`config.mk`:
```
export PLATFORM = ihp-sg13g2
export DESIGN_NAME = d2_ag_skid_buffer
export DESIGN_NICKNAME = d
export VERILOG_FILES = /design/src/rtl/d2_ag_skid_buffer.sv
export SDC_FILE = /design/constraint.sdc
export NUM_CORES = 1
export LEC_CHECK = 0
export ABC_AREA = 1
export BUFFER_PORTS_ARGS = -buffer_cell sg13g2_buf_1
export CAP_MARGIN = 10
export CELL_PAD_IN_SITES_DETAIL_PLACEMENT = 2
export CELL_PAD_IN_SITES_GLOBAL_PLACEMENT = 2
export CORE_UTILIZATION = 38
export CTS_CLUSTER_DIAMETER = 40
export CTS_CLUSTER_SIZE = 8
export DETAILED_ROUTE_END_ITERATION = 12
export GPL_TIMING_DRIVEN = 0
export PLACE_DENSITY = 0.93
export SETUP_SLACK_MARGIN = 0.15
export SLEW_MARGIN = 20
export SYNTH_ARGS = -nofsm -noshare
export SYNTH_HDL_FRONTEND = slang
export SYNTH_SLANG_ARGS = --single-unit
export TNS_END_PERCENT = 100
```
`constraint.sdc`:
```
create_clock -name clk -period 2.3 [get_ports clk]
set_input_delay 0.115 -clock clk [delete_from_list [all_inputs] [get_ports clk]]
set_output_delay 0.115 -clock clk [all_outputs]
set_load 0.05 [all_outputs]
```
`src/rtl/d2_ag_skid_buffer.sv`:
```
// Two-entry skid buffer between decode stage 2 and AG; one-cycle latency, no bypass, 1 bundle/cycle.
// Backpressure: LD_D2_OUT comes from registered state only; it drops when full or while a jump/exception is pending.
module d2_ag_skid_buffer #(
    parameter int PAYLOAD_W = 512
) (
    input  logic                 clk,
    input  logic                 reset,
    input  logic                 D2_V_IN,
    input  logic [PAYLOAD_W-1:0] D2_PAYLOAD_IN,
    input  logic                 D2_JMP_STALL_IN,
    input  logic                 D2_EXC_EN_V_IN,
    output logic                 LD_D2_OUT,
    output logic                 AG_V_OUT,
    output logic [PAYLOAD_W-1:0] AG_PAYLOAD_OUT,
    input  logic                 AG_READY_IN,
    input  logic                 JMP_RESOLVED_IN,
    input  logic                 FLUSH_IN,
    output logic [1:0]           OCC_OUT,
    output logic [1:0]           STATE_OUT
);

    typedef enum logic [1:0] {
        ST_RUN      = 2'b00,
        ST_JMP_WAIT = 2'b01,
        ST_EXC_WAIT = 2'b10
    } state_t;

    state_t               r_state;
    state_t               w_state_nxt;
    logic [PAYLOAD_W-1:0] r_slot [2];
    logic                 r_head;
    logic [1:0]           r_count;
    logic [1:0]           w_count_nxt;
    logic                 w_head_nxt;
    logic                 w_accept;
    logic                 w_pop;
    logic                 w_tail;

    assign LD_D2_OUT      = ~reset & (r_count != 2'd2) & (r_state == ST_RUN);
    assign AG_V_OUT       = (r_count != 2'd0);
    assign AG_PAYLOAD_OUT = r_slot[r_head];
    assign OCC_OUT        = r_count;
    assign STATE_OUT      = r_state;

    assign w_accept = D2_V_IN & LD_D2_OUT;
    assign w_pop    = AG_V_OUT & AG_READY_IN;
    // Tail is head when empty, the other slot when one entry is held; never written when full.
    assign w_tail   = r_head ^ r_count[0];

    always_comb begin
        w_state_nxt = r_state;
        w_count_nxt = r_count;
        w_head_nxt  = r_head;
        if (FLUSH_IN) begin
            w_state_nxt = ST_RUN;
            w_count_nxt = 2'd0;
        end else begin
            case ({w_accept, w_pop})
                2'b10: w_count_nxt = r_count + 2'd1;
                2'b01: begin
                    w_count_nxt = r_count - 2'd1;
                    w_head_nxt  = ~r_head;
                end
                2'b11: w_head_nxt = ~r_head;
                default: ;
            endcase

            case (r_state)
                ST_RUN: begin
                    // Exception wins over a jump carried by the same bundle.
                    if (w_accept && D2_EXC_EN_V_IN)
                        w_state_nxt = ST_EXC_WAIT;
                    else if (w_accept && D2_JMP_STALL_IN)
                        w_state_nxt = ST_JMP_WAIT;
                end
                ST_JMP_WAIT: begin
                    if (JMP_RESOLVED_IN)
                        w_state_nxt = ST_RUN;
                end
                ST_EXC_WAIT: ;
                default: w_state_nxt = ST_RUN;
            endcase
        end
    end

    always_ff @(posedge clk) begin
        if (reset) begin
            r_state <= ST_RUN;
            r_count <= 2'd0;
            r_head  <= 1'b0;
        end else begin
            r_state <= w_state_nxt;
            r_count <= w_count_nxt;
            r_head  <= w_head_nxt;
        end
    end

    always_ff @(posedge clk) begin
        if (reset) begin
            r_slot[0] <= '0;
            r_slot[1] <= '0;
        end else if (w_accept && !FLUSH_IN) begin
            r_slot[w_tail] <= D2_PAYLOAD_IN;
        end
    end

endmodule

```
# After elaboration in Yosys (flattened, before gate mapping)
# Memories as Yosys holds them, arrays and structs flattened. A register that Yosys moved wholly into a read port is not among the register bits.
# Index checks and enable logic that the tools add are counted.
# classes
add_sub_neg	2
eq_ne	8
muxes	15
bitwise_logic	9
n_reduce_logical	12
# ops
op	count
$mux W512	1
$reduce_or A512 Y1	1
$mux W1	9
$eq A2 B2 Y1 const B	3
$mux W2	3
$pmux W2 S3	1
$and A1 B1 Y1	4
$eq A2 B1 Y1 const B	2
$ne A2 B2 Y1 const B	2
$not A1 Y1	4
$pmux W2 S2	1
$reduce_bool A2 Y1	2
$reduce_or A2 Y1	2
$logic_and A1 B1 Y1	3
$ne A3 B1 Y1 const B	1
$reduce_and A3 Y1	1
$add A2 B1 Y2 const B	1
$logic_not A2 Y1	1
$reduce_and A2 Y1	1
$sub A2 B1 Y2 const B	1
$logic_not A1 Y1	1
$xor A1 B1 Y1	1
# totals
ff_bits	5
ram_bits	1024
input_bits	520
output_inout_bits	518
memories	1
# memory_table
name	words	word_bits	rd	rd_clocked_by_memory_dff	write_ports	line_no	rtl
r_slot	2	512	1	1	2	30	logic [PAYLOAD_W-1:0] r_slot [2];

# Logic depth before layout (Yosys ltp)
# Gate-level depths: netlist (run 1).
# logic_depth
ltp_word	10
ltp_mapped	14
depth_no_buf	9

# Worst setup path after synthesis (run 1)
# No wires, ideal clock.
# synth_timing
path_kind	register -> register
startpoint	register r_count[0] (netlist: OCC_OUT[0])
endpoint	memory r_slot[1][201]
setup_ns	0.121
t_arrival_ns	1.326
t_required_ns	2.179
path_slack_ns	0.852
stages_incl_launch_ff	15
period_less_slack_ns	1.448
path_cell_list	dfrbpq_1 buf_8 inv_4 nand2_2 nand4_1 buf_4 nor3_2 buf_8 inv_1 nand2_1 buf_8 buf_16 buf_16 buf_8 o21ai_1
# synth_lines
item	line_no	rtl
from (decl)	32	logic [1:0] r_count;
from (signal assigned)	93	r_count <= w_count_nxt;
to (decl)	30	

==> key figures, run 1 <==
Synth
  • Library cells used by synthesis: 21
  • Mapped Avg Cell Area: 15.7 um2
  • #FFs+latches synth: 1030
  • Seq/Total Area, Yosys: 0.582
  • Synth Warn #: 1
  • Synthesized area: 86700 um2
  • Cells after synthesis: 5523

Clock tree
  • CTS Sinks: 1030
  • Setup Buffers After CTS: 0
  • Maximum root-to-sink buffer count: 4
  • Clock transition at path regs: 0.03 ns
  • H-tree depth: 6
  • CTS root buf: buf_16
  • CTS tree: done
  • CTS Buf Count: between 300 and 400
  • Clock latency on the worst-skew pair: 0.45 ns

Worst setup path
  • Crit Path Category: flip-flop to flip-flop
  • Reg2Reg Launch Point: OCC_OUT[0]$_SDFFE_PP0P_
  • Worst r2r dst: r_slot[1][506]$_SDFFCE_PN0P_
  • FF-to-FF path depth: 16
  • Crit end category: flip-flop
  • CP startpoint kind: flip-flop
  • Worst-path fanout max: 8
  • CP required: 2.58 ns
  • Reg2reg setup slack: 0.15 ns
  • Worst EP arrival: 2.43 ns

Global routing
  • Global-route wire length before repair: approximately 640 mm
  • Pin count of the biggest net entering global routing: 17
  • Initial antenna violation count: 31
  • Grt ovf: 0
  • Total GRT Usage: 0.226
  • Vias in the first global route: 58800

Final layout
  • Post-Layout Cell Count: 8943
  • Share of cells above drive strength 1: 0.126
  • Final instance area: 131000 um2
  • Filler Cell Count: about 13000
  • Area growth from synthesis to layout: 51.4%
  • Fin nets: 9281

Power
  • Clock power share: 0.524
  • Net Sw Power: 0.0148 W
  • Leakage: 6890 nW
  • Sw Share: 0.230
  • Worst vdd ir: 20.2 mV
  • Seq pwr share: 0.394
  • Int Pwr: approximately 0.05 W
  • PwrDens: 492 nW/um2
  • Logic gate share of total power: 0.082

Run status
  • Failing checks: max-fanout violations
  • Status: finished with violations

STA
  • Fin crit share: 0.933
  • Min cycle time layout: 2.15 ns
  • Highest clock rate: 0.466 GHz
  • Setup violations, final: 0
  • Slew Viols, Final: 0
  • RSZ-0062 raised after global routing: true
  • Clk_skew: 0.0298 ns
  • Final Hold Fails: 0
  • Max-fanout violation count: 1
  • Worst-margin pin slew: 0.429 ns
  • Slew headroom: 0.829

Detailed routing
  • Total wire length: 515 mm
  • First-pass DRT Iterations: 5
  • Vias after detailed routing: 62700
  • DR iter-0 viols: between 7000 and 8000
  • WL/cell: 57.6 um
  • Remaining DRCs: 0
  • Detail Route Antenna Nets: 0
  • Avg Vias per Cell: roughly 7.0

Floorplanning
  • N_taps: 0
  • Die Area: between 200000 and 300000 um2
  • Die width: approximately 500 um
  • Die height: 513 um
  • I/O pin cnt: 1038
  • Row cnt: between 100 and 150
  • Core area: 225000 um2
  • Effective utilization at floorplan: 0.385

Placed design
  • Post-DP Area: approximately 100000 um2
  • Placed Cells: roughly 7900
  • Routability cong.: 0.628
  • DP Wirelength: 236 mm
  • Input/output buffers: just over 1000

Worst hold path
  • Hold depth: 5
  • Hold endpoint: OCC_OUT[1]$_SDFFE_PP0P_
  • HP Class: input pin to flip-flop
  • Hold_sp: D2_V_IN

Job
  • Max Cap Viol: 0
cells by family after synthesis:
logic type	Yosys count	synth area share
and+or+nand+nor	1562	0.131
AOI/OAI and AO/OA	1543	0.161
buffers and inverters	1384	0.125
DFF	1030	0.582
xor gates and xnor gates	3	0.000502
other	1	0.0000837
routing by layer:
layer,track usage,up-vias,wire length [um]
Metal5,0,-,643
Metal4,0.0786,107,88700
Metal3,0.268,6054,171000
Metal2,0.597,33000,254000
Metal1,-,23600,-
synth_stat cells:
master	n	area [um2]
nor2b_1	2	18.1
inv_2	1	7.26
a21oi_1	5	45.4
dfrbpq_1	1030	50500
nor3_2	1	16.3
buf_2	70	635
buf_4	31	450
buf_1	117	849
buf_16	5	227
nor2_1	4	29.0
nand4_1	1	10.9
nand2_2	2	21.8
nand2_1	1546	11200
buf_8	128	3020
nand3_1	5	45.4
xnor2_1	3	43.5
o21ai_1	1538	14000
tiehi	1	7.26
inv_1	1031	5610
nor2_2	1	10.9
inv_4	1	10.9
area by class of cell:
class	instances	area, um2	area share
diodes	16	87.1	0.000664
plain buffers	351	5250	0.0400
flip-flops and latches	1030	50500	0.384
multi-input cells	3108	25400	0.194
clock inverters	117	789	0.00601
tie cells	1030	7480	0.0570
inverters	1033	5630	0.0429
clock buffers	378	16300	0.125
repair buffers	1880	19800	0.151
critical path, cell delays in order (launching register included):
cell and delay (ns):
dfrbpq_1 0.23, buf_8 0.11, inv_4 0.03, nand2_2 0.04, nand4_1 0.12, buf_4 0.13, nor3_2 0.10, buf_8 0.11
inv_1 0.04, nand2_1 0.06, buf_8 0.11, buf_16 0.10, buf_16 0.08, buf_4 0.16, buf_8 0.12, buf_1 0.21
o21ai_1 0.21
registers in the layout, summed over array words and instances (netlist names), named ones only:
| register | cells |
|---|---|
| r_slot | 1024 |
| STATE_OUT | 2 |
| r_head | 1 |
| OCC_OUT | 2 |
metrics by stage:
| step | util | hold WS [ns] | TNS (ns) | worst slack (ns) | power, W |
|---|---|---|---|---|---|
| final | 0.582 | 0.213 | 0 | 0.154 | 0.0645 |
| after global routing | 0.582 | 0.105 | 0 | 0.0129 | 0.0651 |
| after CTS | 0.578 | 0.00398 | 0 | 0.124 | 0.0620 |
| after detailed placement | 0.462 | 0.288 | -70.97 | -0.424 | 0.0292 |
| after global placement | 0.451 | 0.287 | 0 | 0.340 | 0.0289 |
| after floorplan | - | 0.214 | 0 | 0.852 | 0.0277 |
power groups by stage:
| stage | logic [W] | clock network, W | registers (W) |
|---|---|---|---|
| 6_report | 0.00528 | 0.0338 | 0.0254 |
| 5_1_grt | 0.00544 | 0.0342 | 0.0255 |
| 4_1_cts | 0.00455 | 0.0321 | 0.0254 |
| 3_5_place_dp | 0.00369 | 0 | 0.0255 |
| 3_3_place_gp | 0.00346 | 0 | 0.0254 |
| 2_1_floorplan | 0.00226 | 0 | 0.0254 |
layout by cell type (no fill, tap or decap), drive strengths merged:
cell / instances
a21oi: 5
antennanp: 16
buf: 2092
dfrbpq: 1030
dlygate4sd3: 517
inv: 1150
nand2: 1548
nand3: 5
nand4: 1
nor2: 5
nor2b: 2
nor3: 1
o21ai: 1538
tiehi: 1030
xnor2: 3
how the worst max path moves through the flow:
| stage | start | to | slack, ns | depth (start not counted) |
|---|---|---|---|---|
| after floorplan | OCC_OUT[0]$_SDFFE_PP0P_ | r_slot[1][201]$_SDFFCE_PN0P_ | 0.85 | 14 |
| after global placement | flip-flop | AG_PAYLOAD_OUT[378] | 0.34 | 7 |
| after detailed placement | STATE_OUT[0]$_SDFFE_PP0P_ | r_slot[1][378]$_SDFFCE_PN0P_ | -0.42 | 12 |
| after CTS | flip-flop | AG_PAYLOAD_OUT[475] | 0.12 | 9 |
| after global routing | flip-flop | AG_PAYLOAD_OUT[141] | 0.01 | 7 |
| final | OCC_OUT[0]$_SDFFE_PP0P_ | r_slot[1][506]$_SDFFCE_PN0P_ | 0.15 | 16 |
what timing repair did:
item,in CTS,in global routing
gates resized for setup,303,269
hold buffers,517,0
setup endpoints to repair,1267,876
hold endpoints to repair,1030,0
pin swaps,3,10
No activity file was read; power rests on OpenSTA's default activity.
==> run 2: changes to the inputs <==
==> constraint.sdc (replaced) <==
create_clock -name clk -period 2.3 [get_ports clk]
set_input_delay 0.345 -clock clk [delete_from_list [all_inputs] [get_ports clk]]
set_output_delay 0.345 -clock clk [all_outputs]
set_load 0.05 [all_outputs]
==> key figures, run 2 (same netlist as run 1, synthesis figures left out) <==
Clock tree
  • CTS root buf: buf_16
  • Maximum root-to-sink buffer count: 4
  • CTS tree: done
  • Clock transition at path regs: roughly 0.020 ns
  • CTS Buf Count: 327
  • CTS Sinks: 1030
  • Clock latency on the worst-skew pair: 0.45 ns
  • H-tree depth: 6

Job
  • Max Cap Viol: 0

Global routing
  • Total GRT Usage: 0.212
  • Grt ovf: 0
  • Global-route wire length before repair: 602 mm
  • Initial antenna violation count: 19
  • Vias in the first global route: 56800
  • Pin count of the biggest net entering global routing: 17

Detailed routing
  • Vias after detailed routing: about 60000
  • WL/cell: 56.0 um
  • DR iter-0 viols: 7449
  • Avg Vias per Cell: 6.95
  • Total wire length: 488 mm
  • First-pass DRT Iterations: 6
  • Detail Route Antenna Nets: 0
  • Remaining DRCs: 0

Floorplanning
  • Row cnt: 125
  • Die height: 513 um
  • Die width: 513 um
  • I/O pin cnt: approximately 1000
  • Die Area: 263000 um2
  • Core area: roughly 230000 um2
  • Effective utilization at floorplan: 0.385
  • N_taps: 0

STA
  • Worst-margin pin slew: 0.443 ns
  • Hold Slack: 0.105 ns
  • Fin crit share: 0.969
  • Min cycle time layout: 2.23 ns
  • Final Hold Fails: 0
  • Max-fanout violation count: 1
  • Setup violations, final: 0
  • TNS Setup: 0 ns
  • Slew headroom: 0.823
  • Clk_skew: 0.0263 ns
  • RSZ-0062 raised after global routing: true
  • Highest clock rate: 0.449 GHz
  • Slew Viols, Final: 0

Final layout
  • Fin nets: 9055
  • Most common library cell in the layout ignoring fill and taps: o21ai_1
  • Multi-input gate area in the final layout: 25500 um2
  • Filler Cell Count: roughly 13000
  • Commonest non-fill, non-tap cells in the layout: 1538 x o21ai_1, 1532 x nand2_1, 1090 x inv_1, 1030 x tiehi, 1029 x dfrbpq_1
  • Area growth from synthesis to layout: 49.6%
  • Register area: 50500 um2
  • Post-layout util: 0.575
  • Max reg flops: ~1000
  • Share of cells above drive strength 1: 0.151
  • Post-Layout Cell Count: 8710
  • Reg with most FFs: r_slot

Power
  • Pwr Total: 0.0640 W
  • Net Sw Power: 0.0144 W
  • Seq pwr share: 0.398
  • Sw Share: 0.225
  • Worst vdd ir: slightly below 20 mV
  • Leakage: 7010 nW
  • Int Pwr: around 0.050 W
  • Clock power share: 0.523
  • Logic gate share of total power: 0.079
  • PwrDens: 493 nW/um2

Worst hold path
  • Hold_sp: D2_PAYLOAD_IN[473]
  • HP Class: input pin to flip-flop

Placed design
  • Routability cong.: approximately 0.63
  • Placed Cells: 7915
  • DP Wirelength: 236 mm
  • Input/output buffers: 1037

Worst setup path
  • Crit end category: flip-flop
  • CP required: 2.58 ns
  • Worst EP arrival: 2.51 ns
  • Crit Path Category: flip-flop to flip-flop
  • Reg2reg setup slack: 0.07 ns
  • Reg2Reg Launch Point: OCC_OUT[0]$_SDFFE_PP0P_
  • Critical Path Source: OCC_OUT[0]$_SDFFE_PP0P_
  • CP startpoint kind: flip-flop
  • Worst-path fanout max: 8

Run status
  • Failing checks: max-fanout violations
  • Status: finished with violations
run 2: cell types whose count changed in the layout (fill, tap and decap cells not counted), sizes merged:
cell,change
antennanp,-7
buf,+12
dlygate4sd3,-238
run 2: stage by stage:
| stage | area (um2) | setup slack (ns) |
|---|---|---|
| 3_5_place_dp | 104000 | -0.590 |
| 2_1_floorplan | 94200 | 0.852 |
| 3_3_place_gp | 102000 | 0.110 |
| 4_1_cts | 128000 | 0.143 |
| 6_report | 130000 | 0.0720 |
| 5_1_grt | 130000 | 0.0339 |
run 2: what timing repair did:
item	4_1_cts	5_1_grt
gates resized for setup	631	358
endpoints found under the hold margin	388	19
hold buffers	260	19
endpoints found under the setup margin	1281	963
cloned	0	0
pin swaps	21	37
setup buffers	5	7
run 2: path summary, 6_finish.rpt:
path,end,depth (start not counted)
max reg2reg,r_slot[0][85]$_SDFFCE_PN0P_,15
min reg2reg,r_slot[1][381]$_SDFFCE_PN0P_,2
max,r_slot[0][85]$_SDFFCE_PN0P_,15
min,r_slot[1][473]$_SDFFCE_PN0P_,3
run 2: cell type report:
class                           instances  share of cell area
Sequential cell                      1030               0.389
Multi-Input combinational cell       3108               0.196
Timing Repair Buffer                 1654               0.136
Clock buffer                          378               0.126
Tie cell                             1030              0.0576
Buffer                                351              0.0451
Inverter                             1033              0.0434
Clock inverter                        117             0.00609
Antenna cell                            9            0.000378
run 2: power groups by stage:
stage / clock network [W] / logic, W / registers [W]
after floorplan: 0 / 0.00226 / 0.0254
after global routing: 0.0339 / 0.00522 / 0.0254
final: 0.0335 / 0.00505 / 0.0254
after detailed placement: 0 / 0.00369 / 0.0255
after CTS: 0.0321 / 0.00435 / 0.0254
after global placement: 0 / 0.00346 / 0.0254
run 2: critical path: stages, from the launching register on:
cell and delay (ns):
dfrbpq_1 0.23, buf_8 0.11, inv_4 0.03, nand2_2 0.04, nand4_1 0.13, buf_4 0.13
nor2_1 0.11, nand2_2 0.09, inv_1 0.07, buf_8 0.14, buf_8 0.13, buf_4 0.20
buf_8 0.12, buf_1 0.23, nand2_1 0.16, o21ai_1 0.12
run 2: per-layer routing:
metal	routed length, um	GRT usage
Metal4	77500	0.0650
Metal5	797	0
Metal2	245000	0.560
Metal3	165000	0.257
